The PDK used here is ASAP7 with modified .lib files: the timing, capacitance and power values were changed, while the .lef, .gds and wire RC files are unchanged. All results below are for the modified .lib, and differ from what the original PDK gives.

### src/rtl/beacon_burst_scheduler.sv
`timescale 1ns/1ps
`default_nettype none
// ============================================================================
//  Module      : beacon_burst_scheduler
//  Description : Plays the beacon ROM out as repeated bursts with an idle gap.
//  Revision    : 1.0 - initial release
// ============================================================================
module beacon_burst_scheduler #(
    parameter int DEPTH = 40,
    parameter int AW    = 6,
    parameter int DW    = 24,
    parameter int GW    = 16
) (
    input  logic          clk,
    input  logic          rst_n,
    input  logic          start,
    input  logic          abort,
    input  logic [7:0]    num_bursts,
    input  logic [GW-1:0] gap_cycles,
    output logic          rom_en,
    output logic [AW-1:0] rom_addr,
    input  logic [DW-1:0] rom_data,
    output logic [DW-1:0] beacon_out,
    output logic          beacon_valid,
    output logic          busy,
    output logic          done,
    output logic [7:0]    burst_idx
);

    localparam logic [1:0] S_IDLE  = 2'd0;
    localparam logic [1:0] S_PLAY  = 2'd1;
    localparam logic [1:0] S_GAP   = 2'd2;
    localparam logic [1:0] S_FLUSH = 2'd3;

    localparam logic [AW-1:0] LAST_ADDR = AW'(DEPTH - 1);

    logic [1:0]    r_state;
    logic          r_rom_en;
    logic [AW-1:0] r_rom_addr;
    logic [7:0]    r_burst_idx;
    logic [7:0]    r_num;
    logic [GW-1:0] r_gap;
    logic [GW-1:0] r_gap_cnt;
    logic          r_valid;
    logic          r_done;

    logic w_idle;
    logic w_accept;
    logic w_zero_req;
    logic w_abort;
    logic w_last_burst;

    assign w_idle       = (r_state == S_IDLE);
    assign w_accept     = w_idle && start && !abort && (num_bursts != 8'd0);
    assign w_zero_req   = w_idle && start && !abort && (num_bursts == 8'd0);
    assign w_abort      = abort && !w_idle;
    assign w_last_burst = (r_burst_idx == (r_num - 8'd1));

    always_ff @(posedge clk or negedge rst_n) begin
        if (!rst_n) begin
            r_state     <= S_IDLE;
            r_rom_en    <= 1'b0;
            r_rom_addr  <= '0;
            r_burst_idx <= 8'd0;
            r_num       <= 8'd0;
            r_gap       <= '0;
            r_gap_cnt   <= '0;
            r_valid     <= 1'b0;
            r_done      <= 1'b0;
        end else begin
            r_done <= 1'b0;
            // An abort discards the sample whose read is already in flight.
            r_valid <= r_rom_en && !w_abort;
            if (w_abort) begin
                r_state     <= S_IDLE;
                r_rom_en    <= 1'b0;
                r_rom_addr  <= '0;
                r_burst_idx <= 8'd0;
                r_gap_cnt   <= '0;
            end else begin
                case (r_state)
                    S_IDLE: begin
                        if (w_accept) begin
                            r_num       <= num_bursts;
                            r_gap       <= gap_cycles;
                            r_rom_addr  <= '0;
                            r_burst_idx <= 8'd0;
                            r_rom_en    <= 1'b1;
                            r_state     <= S_PLAY;
                        end else if (w_zero_req) begin
                            r_done <= 1'b1;
                        end
                    end
                    S_PLAY: begin
                        if (r_rom_addr == LAST_ADDR) begin
                            r_rom_addr <= '0;
                            if (w_last_burst) begin
                                // done lines up with the final sample leaving the ROM
                                r_state  <= S_FLUSH;
                                r_rom_en <= 1'b0;
                                r_done   <= 1'b1;
                            end else begin
                                r_burst_idx <= r_burst_idx + 8'd1;
                                if (r_gap != '0) begin
                                    r_state   <= S_GAP;
                                    r_rom_en  <= 1'b0;
                                    r_gap_cnt <= r_gap;
                                end
                            end
                        end else begin
                            r_rom_addr <= r_rom_addr + AW'(1);
                        end
                    end
                    S_GAP: begin
                        r_gap_cnt <= r_gap_cnt - GW'(1);
                        if (r_gap_cnt == GW'(1)) begin
                            r_state  <= S_PLAY;
                            r_rom_en <= 1'b1;
                        end
                    end
                    default: begin
                        r_state <= S_IDLE;
                    end
                endcase
            end
        end
    end

    assign rom_en       = r_rom_en;
    assign rom_addr     = r_rom_addr;
    assign beacon_valid = r_valid;
    assign beacon_out   = r_valid ? rom_data : '0;
    assign busy         = !w_idle;
    assign done         = r_done;
    assign burst_idx    = r_burst_idx;

endmodule
`default_nettype wire

### config.mk
export PLATFORM = asap7
export DESIGN_NAME = beacon_burst_scheduler
export DESIGN_NICKNAME = d
export VERILOG_FILES = /design/src/rtl/beacon_burst_scheduler.sv
export SDC_FILE = /design/constraint.sdc
export NUM_CORES = 1
export LEC_CHECK = 0
export ABC_AREA = 1
export BUFFER_PORTS_ARGS = -buffer_cell BUFx3_ASAP7_75t_R
export CAP_MARGIN = 5
export CORE_MARGIN = 1
export CORE_UTILIZATION = 30
export CORNER = WC
export DETAILED_ROUTE_END_ITERATION = 8
export GPL_TIMING_DRIVEN = 0
export HOLD_SLACK_MARGIN = 5.0
export PLACE_DENSITY = 0.54
export SLEW_MARGIN = 25
export SYNTH_ARGS = -nofsm -noshare
export SYNTH_HDL_FRONTEND = slang
export SYNTH_SLANG_ARGS = --single-unit
export WC_NLDM_LIB_FILES = /design/modified/asap7sc7p5t_AO_RVT_SS_nldm_211120.lib /design/modified/asap7sc7p5t_INVBUF_RVT_SS_nldm_220122.lib /design/modified/asap7sc7p5t_OA_RVT_SS_nldm_211120.lib /design/modified/asap7sc7p5t_SIMPLE_RVT_SS_nldm_211120.lib /design/modified/asap7sc7p5t_SEQ_RVT_SS_nldm_220123.lib
### constraint.sdc
# times in ps, capacitances in fF
create_clock -name clk -period 1516 [get_ports clk]
set_clock_uncertainty 5 [all_clocks]
set_input_delay 227.4 -clock clk [delete_from_list [all_inputs] [get_ports clk]]
set_output_delay 227.4 -clock clk [all_outputs]
set_load 1 [all_outputs]
### asap7_excerpts/config.mk
# Some lines of asap7/config.mk
# A value set with ?= is a default, which the design's own settings replace.
export DONT_USE_CELLS          = *x1p*_ASAP7* *xp*_ASAP7*
export DONT_USE_CELLS          += SDF* ICG*
export MIN_ROUTING_LAYER       ?= M2
export MIN_CLK_ROUTING_LAYER   ?= M4
export MAX_ROUTING_LAYER       ?= M7
### asap7_excerpts/tech.lef
# Some lines of asap7/lef/asap7_tech_1x_201209.lef
LAYER M1
  TYPE ROUTING ;
  DIRECTION VERTICAL ;
  PITCH 0.036 ;
  WIDTH 0.018 ;
END M1
LAYER M2
  TYPE ROUTING ;
  DIRECTION HORIZONTAL ;
  WIDTH 0.018 ;
  PITCH 0.045 0.036 ;
END M2
LAYER M3
  TYPE ROUTING ;
  DIRECTION VERTICAL ;
  PITCH 0.036 ;
  WIDTH 0.018 ;
END M3
LAYER M4
  TYPE ROUTING ;
  DIRECTION HORIZONTAL ;
  PITCH 0.048 ;
  WIDTH 0.024 ;
END M4
LAYER M5
  TYPE ROUTING ;
  DIRECTION VERTICAL ;
  PITCH 0.048 ;
  WIDTH 0.024 ;
END M5
LAYER M6
  TYPE ROUTING ;
  DIRECTION HORIZONTAL ;
  PITCH 0.064 ;
  WIDTH 0.032 ;
END M6
LAYER M7
  TYPE ROUTING ;
  DIRECTION VERTICAL ;
  PITCH 0.064 ;
  WIDTH 0.032 ;
  TYPE ROUTING ;
  DIRECTION VERTICAL ;
END M7
# Some lines of asap7/lef/asap7sc7p5t_28_R_1x_220121a.lef
SITE asap7sc7p5t
  CLASS CORE ;
  SIZE 0.054 BY 0.270 ;
END asap7sc7p5t
### asap7_excerpts/setRC.tcl
# Some lines of asap7/setRC.tcl
# Resistance in kohm and capacitance in fF, per um of wire. Final timing uses extracted values instead.
set_layer_rc -layer M2 -resistance 4.62311E-02 -capacitance 1.84542E-01
set_layer_rc -layer M3 -resistance 3.63251E-02 -capacitance 1.53955E-01
set_layer_rc -layer M4 -resistance 2.03083E-02 -capacitance 1.89434E-01
set_layer_rc -layer M5 -resistance 1.93005E-02 -capacitance 1.71593E-01
set_layer_rc -layer M6 -resistance 1.18619E-02 -capacitance 1.76146E-01
set_layer_rc -layer M7 -resistance 1.25311E-02 -capacitance 1.47030E-01
set_wire_rc -signal -resistance 3.23151E-02 -capacitance 1.73323E-01
set_wire_rc -clock -resistance 5.13971E-02 -capacitance 1.44549E-01
### asap7_excerpts/modified/cells.lib
/* modified .lib (not the original values) */
/* Excerpt of the modified library that the flow read. Cells: for some kinds of gate, the type with
   the most instances after synthesis (run 1). Some cells of the worst setup path after layout (run
   1) are included. Some of that path's arcs have their delay table, with only the index points near
   the path's slews and loads. The other tables are samples, cut to their first index points. All
   files have the units and conditions of the first. Everything else is left out. */
/* /design/modified/asap7sc7p5t_AO_RVT_SS_nldm_211120.lib (modified) */
library (asap7sc7p5t_AO_RVT_SS_nldm_211120) {
  delay_model : table_lookup;
  capacitive_load_unit (1,ff);
  leakage_power_unit : "1pW";
  time_unit : "1ps";
  voltage_unit : "1V";
  nom_voltage : 0.63;
  lu_table_template (delay_template_7x7_x1) {
    variable_1 : input_net_transition;
    variable_2 : total_output_net_capacitance;
  }
  power_lut_template (power_template_7x7_x1) {
    variable_1 : input_transition_time;
    variable_2 : total_output_net_capacitance;
  }
  cell (AO21x1_ASAP7_75t_R) {
    area : 0.08748;
    leakage_power () {
      value : 2026.37;
    }
    pin (Y) {
      direction : output;
      function : "(A1 * A2) + (B)";
      max_capacitance : 46.08;
      timing () {
        related_pin : "A1";
        timing_sense : positive_unate;
        timing_type : combinational;
        cell_rise (delay_template_7x7_x1) {
          index_1 ("5, 10");
          index_2 ("0.72, 1.44");
          values ( \
            "22.3227, 27.0728", \
            "23.465, 28.2179" \
          );
        }
      }
      internal_power () {
        related_pin : "B";
        when : "(!A1 * !A2)";
        rise_power (power_template_7x7_x1) {
          index_1 ("5, 10");
          index_2 ("0.72, 1.44");
          values ( \
            "0.0553202, 0.0571349", \
            "0.0537177, 0.0556027" \
          );
        }
      }
    }
    pin (A1) {
      direction : input;
      capacitance : 0.45791;
    }
    pin (A2) {
      direction : input;
      capacitance : 0.470144;
    }
    pin (B) {
      direction : input;
      capacitance : 0.470935;
    }
  }
}
/* /design/modified/asap7sc7p5t_INVBUF_RVT_SS_nldm_220122.lib (modified) */
library (asap7sc7p5t_INVBUF_RVT_SS_nldm_211120) {
  lu_table_template (delay_template_7x7_x1) {
    variable_1 : input_net_transition;
    variable_2 : total_output_net_capacitance;
  }
  cell (BUFx2_ASAP7_75t_R) {
    area : 0.0729;
    leakage_power () {
      value : 1621.87;
    }
    pin (Y) {
      direction : output;
      function : "A";
      max_capacitance : 92.16;
      timing () {
        related_pin : "A";
        timing_sense : positive_unate;
        timing_type : combinational;
        cell_rise (delay_template_7x7_x1) {
          index_1 ("20, 40, 80");
          index_2 ("5.76, 11.52");
          values ( \
            "52.9111, 74.9654", \
            "60.9758, 82.9311", \
            "73.3273, 95.4375" \
          );
        }
      }
    }
    pin (A) {
      direction : input;
      capacitance : 0.602735;
    }
  }
  cell (BUFx3_ASAP7_75t_R) {
    area : 0.08748;
    pin (Y) {
      direction : output;
      function : "A";
      max_capacitance : 92.16;
      timing () {
        related_pin : "A";
        timing_sense : positive_unate;
        timing_type : combinational;
        cell_rise (delay_template_7x7_x1) {
          index_1 ("5, 10, 20");
          index_2 ("1.44, 2.88");
          values ( \
            "25.5025, 29.957", \
            "27.5941, 32.0296", \
            "32.0289, 36.435" \
          );
        }
      }
    }
    pin (A) {
      direction : input;
      capacitance : 0.699371;
    }
  }
  cell (INVx1_ASAP7_75t_R) {
    area : 0.04374;
    leakage_power () {
      value : 742.516;
    }
    pin (Y) {
      direction : output;
      function : "!A";
      max_capacitance : 46.08;
      timing () {
        related_pin : "A";
        timing_sense : negative_unate;
        timing_type : combinational;
        cell_rise (delay_template_7x7_x1) {
          index_1 ("10, 20, 40");
          index_2 ("2.88, 5.76, 11.52");
          values ( \
            "22.6082, 38.8085, 71.1815", \
            "25.7977, 41.979, 74.3474", \
            "32.4771, 48.7052, 80.9752" \
          );
        }
      }
    }
    pin (A) {
      direction : input;
      capacitance : 0.538252;
    }
  }
}
/* /design/modified/asap7sc7p5t_OA_RVT_SS_nldm_211120.lib (modified) */
library (asap7sc7p5t_OA_RVT_SS_nldm_211120) {
  lu_table_template (delay_template_7x7_x1) {
    variable_1 : input_net_transition;
    variable_2 : total_output_net_capacitance;
  }
  cell (OAI21x1_ASAP7_75t_R) {
    area : 0.11664;
    leakage_power () {
      value : 2768.35;
    }
    pin (Y) {
      direction : output;
      function : "(!A1 * !A2) + (!B)";
      max_capacitance : 46.08;
      timing () {
        related_pin : "A1";
        timing_sense : negative_unate;
        timing_type : combinational;
        cell_rise (delay_template_7x7_x1) {
          index_1 ("5, 10");
          index_2 ("0.72, 1.44");
          values ( \
            "12.8453, 16.8201", \
            "14.0445, 18.0004" \
          );
        }
      }
    }
    pin (A1) {
      direction : input;
      capacitance : 1.21332;
    }
    pin (A2) {
      direction : input;
      capacitance : 1.03175;
    }
    pin (B) {
      direction : input;
      capacitance : 1.37772;
    }
  }
}
/* /design/modified/asap7sc7p5t_SIMPLE_RVT_SS_nldm_211120.lib (modified) */
library (asap7sc7p5t_SIMPLE_RVT_SS_nldm_211120) {
  lu_table_template (delay_template_7x7_x1) {
    variable_1 : input_net_transition;
    variable_2 : total_output_net_capacitance;
  }
  power_lut_template (power_template_7x7_x1) {
    variable_1 : input_transition_time;
    variable_2 : total_output_net_capacitance;
  }
  cell (AND2x2_ASAP7_75t_R) {
    area : 0.08748;
    pin (Y) {
      direction : output;
      function : "(A * B)";
      max_capacitance : 92.16;
      timing () {
        related_pin : "B";
        timing_sense : positive_unate;
        timing_type : combinational;
        cell_rise (delay_template_7x7_x1) {
          index_1 ("40, 80, 160");
          index_2 ("1.44, 2.88");
          values ( \
            "32.1067, 36.7343", \
            "39.6623, 44.4265", \
            "50.0497, 55.0064" \
          );
        }
      }
    }
    pin (A) {
      direction : input;
      capacitance : 0.581745;
    }
    pin (B) {
      direction : input;
      capacitance : 0.637504;
    }
  }
  cell (AND3x1_ASAP7_75t_R) {
    area : 0.08748;
    leakage_power () {
      value : 1176.08;
    }
    pin (Y) {
      direction : output;
      function : "(A * B * C)";
      max_capacitance : 46.08;
    }
    pin (A) {
      direction : input;
      capacitance : 0.713268;
    }
    pin (B) {
      direction : input;
      capacitance : 0.664473;
    }
    pin (C) {
      direction : input;
      capacitance : 0.663446;
    }
  }
  cell (NAND2x1_ASAP7_75t_R) {
    area : 0.08748;
    leakage_power () {
      value : 1070.89;
    }
    pin (Y) {
      direction : output;
      function : "(!A) + (!B)";
      max_capacitance : 46.08;
      timing () {
        related_pin : "A";
        timing_sense : negative_unate;
        timing_type : combinational;
        cell_rise (delay_template_7x7_x1) {
          index_1 ("5, 10, 20");
          index_2 ("0.72, 1.44, 2.88");
          values ( \
            "12.3789, 16.3041, 23.989", \
            "13.7386, 17.6975, 25.4143", \
            "16.6642, 20.5991, 28.3162" \
          );
        }
      }
      internal_power () {
        related_pin : "B";
        rise_power (power_template_7x7_x1) {
          index_1 ("5, 10, 20");
          index_2 ("0.72, 1.44");
          values ( \
            "0.0758687, 0.0782417", \
            "0.0727527, 0.0757241", \
            "0.0703331, 0.0719359" \
          );
        }
      }
    }
    pin (A) {
      direction : input;
      capacitance : 1.05438;
    }
    pin (B) {
      direction : input;
      capacitance : 1.05387;
    }
  }
  cell (NOR2x1_ASAP7_75t_R) {
    area : 0.08748;
    leakage_power () {
      value : 1433.68;
    }
    pin (Y) {
      direction : output;
      function : "(!A * !B)";
      max_capacitance : 46.08;
      timing () {
        related_pin : "A";
        timing_sense : negative_unate;
        timing_type : combinational;
        cell_rise (delay_template_7x7_x1) {
          index_1 ("5, 10");
          index_2 ("0.72, 1.44, 2.88");
          values ( \
            "13.3869, 17.851, 26.6818", \
            "14.9537, 19.4509, 28.318" \
          );
        }
      }
    }
    pin (A) {
      direction : input;
      capacitance : 0.977813;
    }
    pin (B) {
      direction : input;
      capacitance : 0.99388;
    }
  }
  cell (OR3x1_ASAP7_75t_R) {
    area : 0.08748;
    leakage_power () {
      value : 1201.74;
    }
    pin (Y) {
      direction : output;
      function : "(A) + (B) + (C)";
      max_capacitance : 46.08;
      timing () {
        related_pin : "A";
        timing_sense : positive_unate;
        timing_type : combinational;
        cell_rise (delay_template_7x7_x1) {
          index_1 ("5, 10, 20");
          index_2 ("0.72, 1.44, 2.88");
          values ( \
            "25.7961, 32.3311, 44.8537", \
            "28.1346, 34.7018, 47.2834", \
            "32.7984, 39.3307, 51.7693" \
          );
        }
      }
    }
    pin (A) {
      direction : input;
      capacitance : 0.691966;
    }
    pin (B) {
      direction : input;
      capacitance : 0.643738;
    }
    pin (C) {
      direction : input;
      capacitance : 0.644394;
    }
  }
  cell (TIEHIx1_ASAP7_75t_R) {
    area : 0.04374;
    leakage_power () {
      value : 1.19623;
    }
    pin (H) {
      direction : output;
      function : "1";
    }
  }
  cell (XOR2x2_ASAP7_75t_R) {
    area : 0.16038;
    leakage_power () {
      value : 2633.22;
    }
    pin (Y) {
      direction : output;
      function : "(A * !B) + (!A * B)";
      max_capacitance : 92.16;
      timing () {
        related_pin : "A";
        timing_sense : positive_unate;
        timing_type : combinational;
        when : "!B";
        cell_rise (delay_template_7x7_x1) {
          index_1 ("5, 10");
          index_2 ("1.44, 2.88");
          values ( \
            "26.8892, 31.8592", \
            "28.0748, 33.0342" \
          );
        }
      }
    }
    pin (A) {
      direction : input;
      capacitance : 1.03365;
    }
    pin (B) {
      direction : input;
      capacitance : 1.09941;
    }
  }
}
/* /design/modified/asap7sc7p5t_SEQ_RVT_SS_nldm_220123.lib (modified) */
library (asap7sc7p5t_SEQ_RVT_SS_nldm_220123) {
  lu_table_template (delay_template_7x7) {
    variable_1 : input_net_transition;
    variable_2 : total_output_net_capacitance;
  }
  power_lut_template (passive_power_template_7x1) {
    variable_1 : input_transition_time;
  }
  cell (DFFASRHQNx1_ASAP7_75t_R) {
    area : 0.37908;
    leakage_power () {
      value : 3924.3;
    }
    pin (QN) {
      direction : output;
      function : "IQN";
      max_capacitance : 46.08;
      timing () {
        related_pin : "CLK";
        timing_sense : non_unate;
        timing_type : rising_edge;
        cell_fall (delay_template_7x7) {
          index_1 ("20, 40");
          index_2 ("0.72, 1.44");
          values ( \
            "82.4438, 91.4205", \
            "89.0729, 98.0486" \
          );
        }
      }
    }
    pin (CLK) {
      direction : input;
      capacitance : 0.47304;
      internal_power () {
        when : "(!D * !RESETN * !SETN * !QN)";
        rise_power (passive_power_template_7x1) {
          index_1 ("5, 10");
          values ( \
            "0.146465, 0.14538" \
          );
        }
      }
    }
    pin (D) {
      direction : input;
      capacitance : 0.575314;
    }
    pin (RESETN) {
      direction : input;
      capacitance : 0.767387;
    }
    pin (SETN) {
      direction : input;
      capacitance : 1.11879;
    }
    ff (IQN,IQNN) {
      clear : "!SETN";
      clocked_on : "CLK";
      next_state : "!D";
      preset : "!RESETN";
    }
  }
}
(results with the modified .lib)
The excerpt's cells in the synthesized netlist (run 1)
instances and area
  cell                           number  area (µm²)
  INVx1                          64      2.799
  DFFASRHQNx1                    59      22.366
  NAND2x1                        50      4.374
  AO21x1                         48      4.199
  AND3x1                         39      3.412
  NOR2x1                         36      3.149
  AND2x2                         35      3.062
  OAI21x1                        34      3.966
  BUFx2                          14      1.021
  XOR2x2                         12      1.925
  BUFx3                          5       0.437
  OR3x1                          2       0.175
  TIEHIx1                        1       0.044
  types not in the excerpt (24)  95      12.816
  total                          494     63.744

Cell delays on the worst setup path of the routed design (run 1)
Loads are pin plus wire capacitance. Wire resistance can move a delay away from a plain table lookup.

launch
  path kind = register to output
  clock arrival at the launching flip-flop = 113.7 ps

arcs
  cell         pins       edge in and out  wire delay to the input (ps)  slew at the input (ps)  load (fF)  cell delay (ps)  output arrival (ps)
  DFFASRHQNx1  CLK -> QN  rise -> fall     0.0                           39.1                    0.55       86.7             200.3
  INVx1        A -> Y     fall -> rise     0.0                           30.8                    4.93       40.7             241.0
  BUFx2        A -> Y     rise -> rise     0.2                           68.7                    7.16       74.9             316.2
  AND2x2       B -> Y     rise -> rise     0.7                           69.6                    0.94       36.0             353.0
  BUFx3        A -> Y     rise -> rise     0.1                           13.7                    1.31       28.8             381.8

at the end point
  arrival = 382.0 ps
  required time = 1283.6 ps
  setup slack = 901.6 ps

(results with the modified .lib)
==> results.cfg, run 1 <==
[sta]
hold_viol = 0
period_needed_ps = 614
timing.slew.headroom_pct = 53.4
finalSetupViolCount = 0
worst_pin_slew_ps = 149
fmax_ghz = 1.63
period_share_pct = 40.5
grt_setup_unrepaired = no
setup_tns_ps = 0
drv_slew = 0

[route]
vias_per_cell = 6.16
wire_per_inst_um = 1.88
drt_first_pass_iters = 5
drt-initial-drc-count = 82
wl_m4_um = 113
ant_nets = 0
drc_errors = 0
drt-m2-wl_um = 586
vias = 4728
wl_m3_um = 701
drt-total-wl_um = 1450

[global_routing]
gr-total-overflow = 0
grt_pass1_vias = 4639
grt_max_degree = 26
grt_usage_pct = 6.54
grt_pass1_wl_um = 2330

[worst_setup_path]
required_ps = 1284
path_buf_inv = 3
critPathMaxFanout = 10
slowest_stage = DFFASRHQNx1
criticalPathCategory = reg -> out
cp_top_family = buffers and inverters
critPathLaunchType = flop
critPathMaxStageDelay_ps = 87
cp.arrival_ps = 382
cp_cell_sequence = INVx1 -> BUFx2 -> AND2x2 -> BUFx3
cp-end-kind = primary output

[run]
max_cap_viol_count = 0

[die]
die_area_um2 = 275
initial_core_util_pct = 30.7
fp.coreArea_um2 = 208
pin_count = 94
die_x_um = 16.6
num_rows = 53
die_h_um = 16.6

[cts]
hold_buffers = 0
cts_resized = 0
ctsLongestPathBuffers = 2
cts_buffers = 9
cts.sinks = 59
clk_latency_ps = 115
cts_tree = built
cts_setup_buffers = 0
cts.clk_slew.worst_paths_ps = 39
h-tree-depth = 3
root_buffer = BUFx4

[power_and_ir_drop]
total_power_mw = 0.225
ir_drop_uv = 745
power_density_nw_per_um2 = 2820
seq_power_share_pct = 22.3
pwr-share-clk_pct = 11.7
p_comb_share_pct = 66.0
switchingPower_mw = 0.126
p_sw_share_pct = 55.8
cellInternalPower_mw = 0.0984
p_leak_nw = 820

[synth]
ys_ff_latch = 59
yosysWarnings = 1
seq_area_frac_synth_pct = 35.1
async_flop_share_pct = 100
synth_cells = 494
syn_area_um2 = 63.7
synth_cell_types = 37
synth-main-ff-cell = DFFASRHQNx1
synth.avg_cell_area_um2 = 0.129

[placed_design]
port_buffers = 93
hpwl_um = 1170
gp_congestion = 0.534

[layout]
drive_above_1_share_pct = 34.7
area_growth_pct = 25.1
fill_cells = 1023
nNetsFinal = 710
diodes = 0

[worst_hold_path]
hold_path.class = reg -> reg

[outcome]
status = complete, no violations
-- state kept, by name, summed over array words and instances (netlist names) --
| register | count |
|---|---|
| r_gap | 16 |
| r_gap_cnt | 16 |
| burst_idx | 8 |
| r_num | 8 |
| rom_addr | 6 |
| r_state | 2 |
| beacon_valid | 1 |
| done | 1 |
| rom_en | 1 |
-- synthesized netlist by cell type (6+ instances only) --
cell type     n  area share, %
INVx1        64            4.4
DFFASRHQNx1  59             35
NAND2x1      50            6.9
AO21x1       48            6.6
AND3x1       39            5.4
NOR2x1       36            4.9
AND2x2       35            4.8
OAI21x1      34            6.2
NAND2x2      26            5.9
AOI21x1      16            2.9
BUFx2        14            1.6
XOR2x2       12            3.0
AND4x1        7            1.1
OA21x2        6           0.96
-- cell type report --
class	instances	area (um2)	area share (%)
plain buffers	24	2.22	2.78
well taps	106	3.09	3.88
flip-flops and latches	59	22.4	28.0
tie cells	59	2.58	3.24
inverters	67	2.97	3.73
repair buffers	95	8.75	11.0
clock buffers	11	1.27	1.59
multi-input cells	343	36.1	45.3
clock inverters	4	0.365	0.457
-- placed cells by master, fill, tap and decap left out, drive strengths merged, types with 3 or more instances in the layout --
master,instances
AND2,37
AND3,39
AND4,8
AO21,48
AOI21,16
AOI211,3
BUF,130
DFFASRHQN,59
INV,71
NAND2,76
NAND3,6
NOR2,39
OA21,6
OA211,5
OAI21,34
TIEHI,59
XNOR2,3
XOR2,13
-- final timing paths --
kind / startpoint / endpoint / slack [ps] / depth (start not counted)
min: rom_en$_DFFE_PN0P_ / rom_en$_DFFE_PN0P_ / 83 / 1
max in group asynchronous: rst_n / r_num[4]$_DFFE_PN0P_ / 1299 / 2
max: beacon_valid$_DFF_PN0_ / beacon_out[15] / 902 / 4
min reg2reg: rom_en$_DFFE_PN0P_ / rom_en$_DFFE_PN0P_ / 83 / 1
max reg2reg: r_num[0]$_DFFE_PN0P_ / r_gap_cnt[0]$_DFFE_PN0P_ / 957 / 11
min in group asynchronous: rst_n / r_gap_cnt[13]$_DFFE_PN0P_ / 109 / 1
-- routing by layer --
layer,track usage [%],vias to the layer above,share of wire (%)
M2,15.0,2604,41
M6,0,0,0
M7,0,-,0
M3,12.8,223,48
M1,-,1861,-
M5,2.39,0,3.1
M4,1.79,40,7.8
-- worst register-to-register path: cells and delay by family, from the launching register on --
family,cells,stage delay (ps)
and+or+nand+nor,7,174
DFF,1,140
AOI/OAI and AO/OA,2,95
buffers and inverters,1,77
xor gates and xnor gates,1,43
-- cells by family (layout without fill, tap and decap cells) --
logic type / Yosys count / after routing / share of synthesized area, %
other: 1 / 59 / 0.0686
AOI/OAI and AO/OA: 119 / 119 / 20.1
and+or+nand+nor: 208 / 208 / 32.5
xor gates and xnor gates: 16 / 16 / 4.07
buffers and inverters: 91 / 201 / 8.14
DFF: 59 / 59 / 35.1
-- through the flow --
stage          cell area, um2  std cells  util, %  hold WS, ps  worst slack [ps]
3_3_place_gp             77.5        751     37.3         81.6               821
3_5_place_dp             78.1        753     37.6         84.2               821
5_1_grt                  79.8        768     38.4         89.8               875
4_1_cts                  79.8        768     38.4         83.7               893
2_1_floorplan            66.3        552        -         78.4               905
6_report                 79.8        768     38.4         83.1               902
-- power by group through the flow --
stage                     Sequential, mW  Clock, mW  Combinational [mW]
after floorplan                   0.0487          0               0.123
after global placement            0.0507          0               0.147
after detailed placement          0.0509          0               0.149
after CTS                         0.0503     0.0271               0.149
after global routing              0.0515     0.0283               0.157
final                             0.0502     0.0263               0.148
Note: power is estimated with default switching activity, not from simulation.
==> run 2, diff against run 1 <==
--- a/config.mk
+++ b/config.mk
@@ -14,7 +14,7 @@
 export DETAILED_ROUTE_END_ITERATION = 8
 export GPL_TIMING_DRIVEN = 0
 export HOLD_SLACK_MARGIN = 5.0
-export PLACE_DENSITY = 0.54
+export PLACE_DENSITY = 0.56
 export SLEW_MARGIN = 25
 export SYNTH_ARGS = -nofsm -noshare
 export SYNTH_HDL_FRONTEND = slang
==> constraint.sdc (replaced) <==
# times in ps, capacitances in fF
create_clock -name clk -period 540 [get_ports clk]
set_clock_uncertainty 5 [all_clocks]
set_input_delay 81 -clock clk [delete_from_list [all_inputs] [get_ports clk]]
set_output_delay 81 -clock clk [all_outputs]
set_load 1 [all_outputs]
(results with the modified .lib)
==> results.cfg, run 2 (synthesis results as in run 1) <==
[worst_setup_path]
cp.arrival_ps = 599
critPathLaunchType = flop
worst_r2r_path_depth = 11
critPathMaxFanout = 10
startpoint = r_state[0]$_DFFE_PN0P_
criticalPathCategory = reg -> reg
r2r-start = r_state[0]$_DFFE_PN0P_
r2r_setup_slack_ps = 23
setup.worst_path.end = burst_idx[6]$_DFFE_PN0P_
r2r_end = burst_idx[6]$_DFFE_PN0P_
cp-end-kind = flop
required_ps = 622

[placed_design]
hpwl_um = 1170
place_inst = 753
port_buffers = 93
dp_slack_ps = -16.9
gp_congestion = 0.532
place_area_um2 = 78.1

[route]
drt-m2-wl_um = 603
drt-total-wl_um = 1470
drt_first_pass_iters = 3
vias_per_cell = 6.14
drc_errors = 0
drt-initial-drc-count = 80
wl_m3_um = 717
vias = 4915
wire_per_inst_um = 1.84
wl_m4_um = 115
ant_nets = 0

[cts]
clk_latency_ps = 114
root_buffer = BUFx4
ctsLongestPathBuffers = 2
cts.sinks = 59
cts_buffers = 9
cts_tree = built
h-tree-depth = 3
cts.clk_slew.worst_paths_ps = 39

[worst_hold_path]
hold_path.class = in -> reg

[sta]
hold_ws_ps = 18.5
worst_pin_slew_ps = 109
timing.final.ws_setup_ps = 22.8
period_needed_ps = 517
timing.slew.headroom_pct = 65.8
period_share_pct = 95.8
grt_setup_unrepaired = no
drv_slew = 0
fmax_ghz = 1.93
finalSetupViolCount = 0
hold_viol = 0

[layout]
design_area_um2 = 82.7
final_cells = 801
nNetsFinal = 742
fin_util_pct = 39.8
largestRegisters = r_gap: 16 flops, r_gap_cnt: 16 flops
diodes = 0
fill_cells = 1043
area_growth_pct = 29.7
final_cell_mix = 97 x BUFx3, 65 x INVx1, 59 x DFFASRHQNx1, 59 x TIEHIx1, 50 x NAND2x1
drive_above_1_share_pct = 37.8
final_common_cell = BUFx3

[die]
pin_count = 94
initial_core_util_pct = 30.7
die_h_um = 16.6
fp.coreArea_um2 = 208
die_x_um = 16.6
die_area_um2 = 275
num_rows = 53

[power_and_ir_drop]
p_leak_nw = 863
ir_drop_uv = 2130
power_density_nw_per_um2 = 7870

[global_routing]
gr-total-overflow = 0
grt_usage_pct = 6.60
grt_max_degree = 28
grt_pass1_wl_um = 2360
grt_pass1_vias = 4664

[run]
max_cap_viol_count = 0

[outcome]
status = complete, no violations
run 2: cell count changes in the layout (fill, tap and decap cells not counted):
cell,before,now
INVx4,3,1
BUFx2,14,42
BUFx8,2,1
INVx1,64,65
AND3x2,0,1
BUFx6f,1,5
BUFx10,0,3
AND3x1,39,38
run 2: stage by stage:
stage               total power, mW  setup TNS, ps
floorplan                     0.479              0
global placement              0.554           -114
detailed placement            0.560           -161
CTS                           0.650          -30.8
global route                  0.685              0
finish                        0.651              0
run 2: layer usage:
layer / up-vias / global-route usage, % / share of wire (%)
M1: 1927 / - / -
M2: 2713 / 15.5 / 41
M3: 235 / 12.8 / 49
M4: 40 / 2.17 / 7.8
M5: 0 / 1.84 / 2.5
M6: 0 / 0 / 0
M7: - / 0 / 0
run 2: where the power goes:
| part | internal (mW) | total [mW] | switching [mW] | leakage (nW) |
|---|---|---|---|---|
| clock | 0.0420 | 0.0839 | 0.0419 | 30.3 |
| sequential | 0.100 | 0.140 | 0.0398 | 125 |
| combinational | 0.153 | 0.427 | 0.273 | 707 |
| total | 0.295 | 0.651 | 0.355 | 863 |
run 2: how the worst min path moves through the flow:
stage,startpoint,end,slack [ps],cells after the start
2_1_floorplan,rst_n,beacon_valid$_DFF_PN0_,49,0
3_3_place_gp,rom_en$_DFFE_PN0P_,rom_en$_DFFE_PN0P_,82,1
3_5_place_dp,rom_en$_DFFE_PN0P_,rom_en$_DFFE_PN0P_,83,1
4_1_cts,gap_cycles[8],r_gap[8]$_DFFE_PN0P_,15,3
5_1_grt,gap_cycles[6],r_gap[6]$_DFFE_PN0P_,9,3
6_report,gap_cycles[6],r_gap[6]$_DFFE_PN0P_,18,3
run 2: area by class of cell:
class	instances	area [um2]	share of cell area (%)
inverters	67	2.97	3.60
flip-flops and latches	59	22.4	27.0
clock inverters	3	0.233	0.282
multi-input cells	343	36.2	43.7
tie cells	59	2.58	3.12
clock buffers	13	1.71	2.06
well taps	106	3.09	3.74
plain buffers	24	2.41	2.91
repair buffers	127	11.2	13.5
run 2: repair_timing:
action,CTS,global route
hold endpoints to repair,34,0
gates resized for setup,0,12
setup buffers,3,2
hold buffers,26,0
setup endpoints to repair,20,20
cloned,0,1
pin swaps,0,1
run 2: worst max-delay path, cell delays in order (launching register included):
cell         delay, ps
DFFASRHQNx1         97
BUFx6f              48
AND2x2              33
AND3x2              46
AND2x4              41
NOR2x1              22
AO21x1              34
BUFx3               43
AOI21x1             21
BUFx5               55
NAND2x1             19
NAND2x1             19
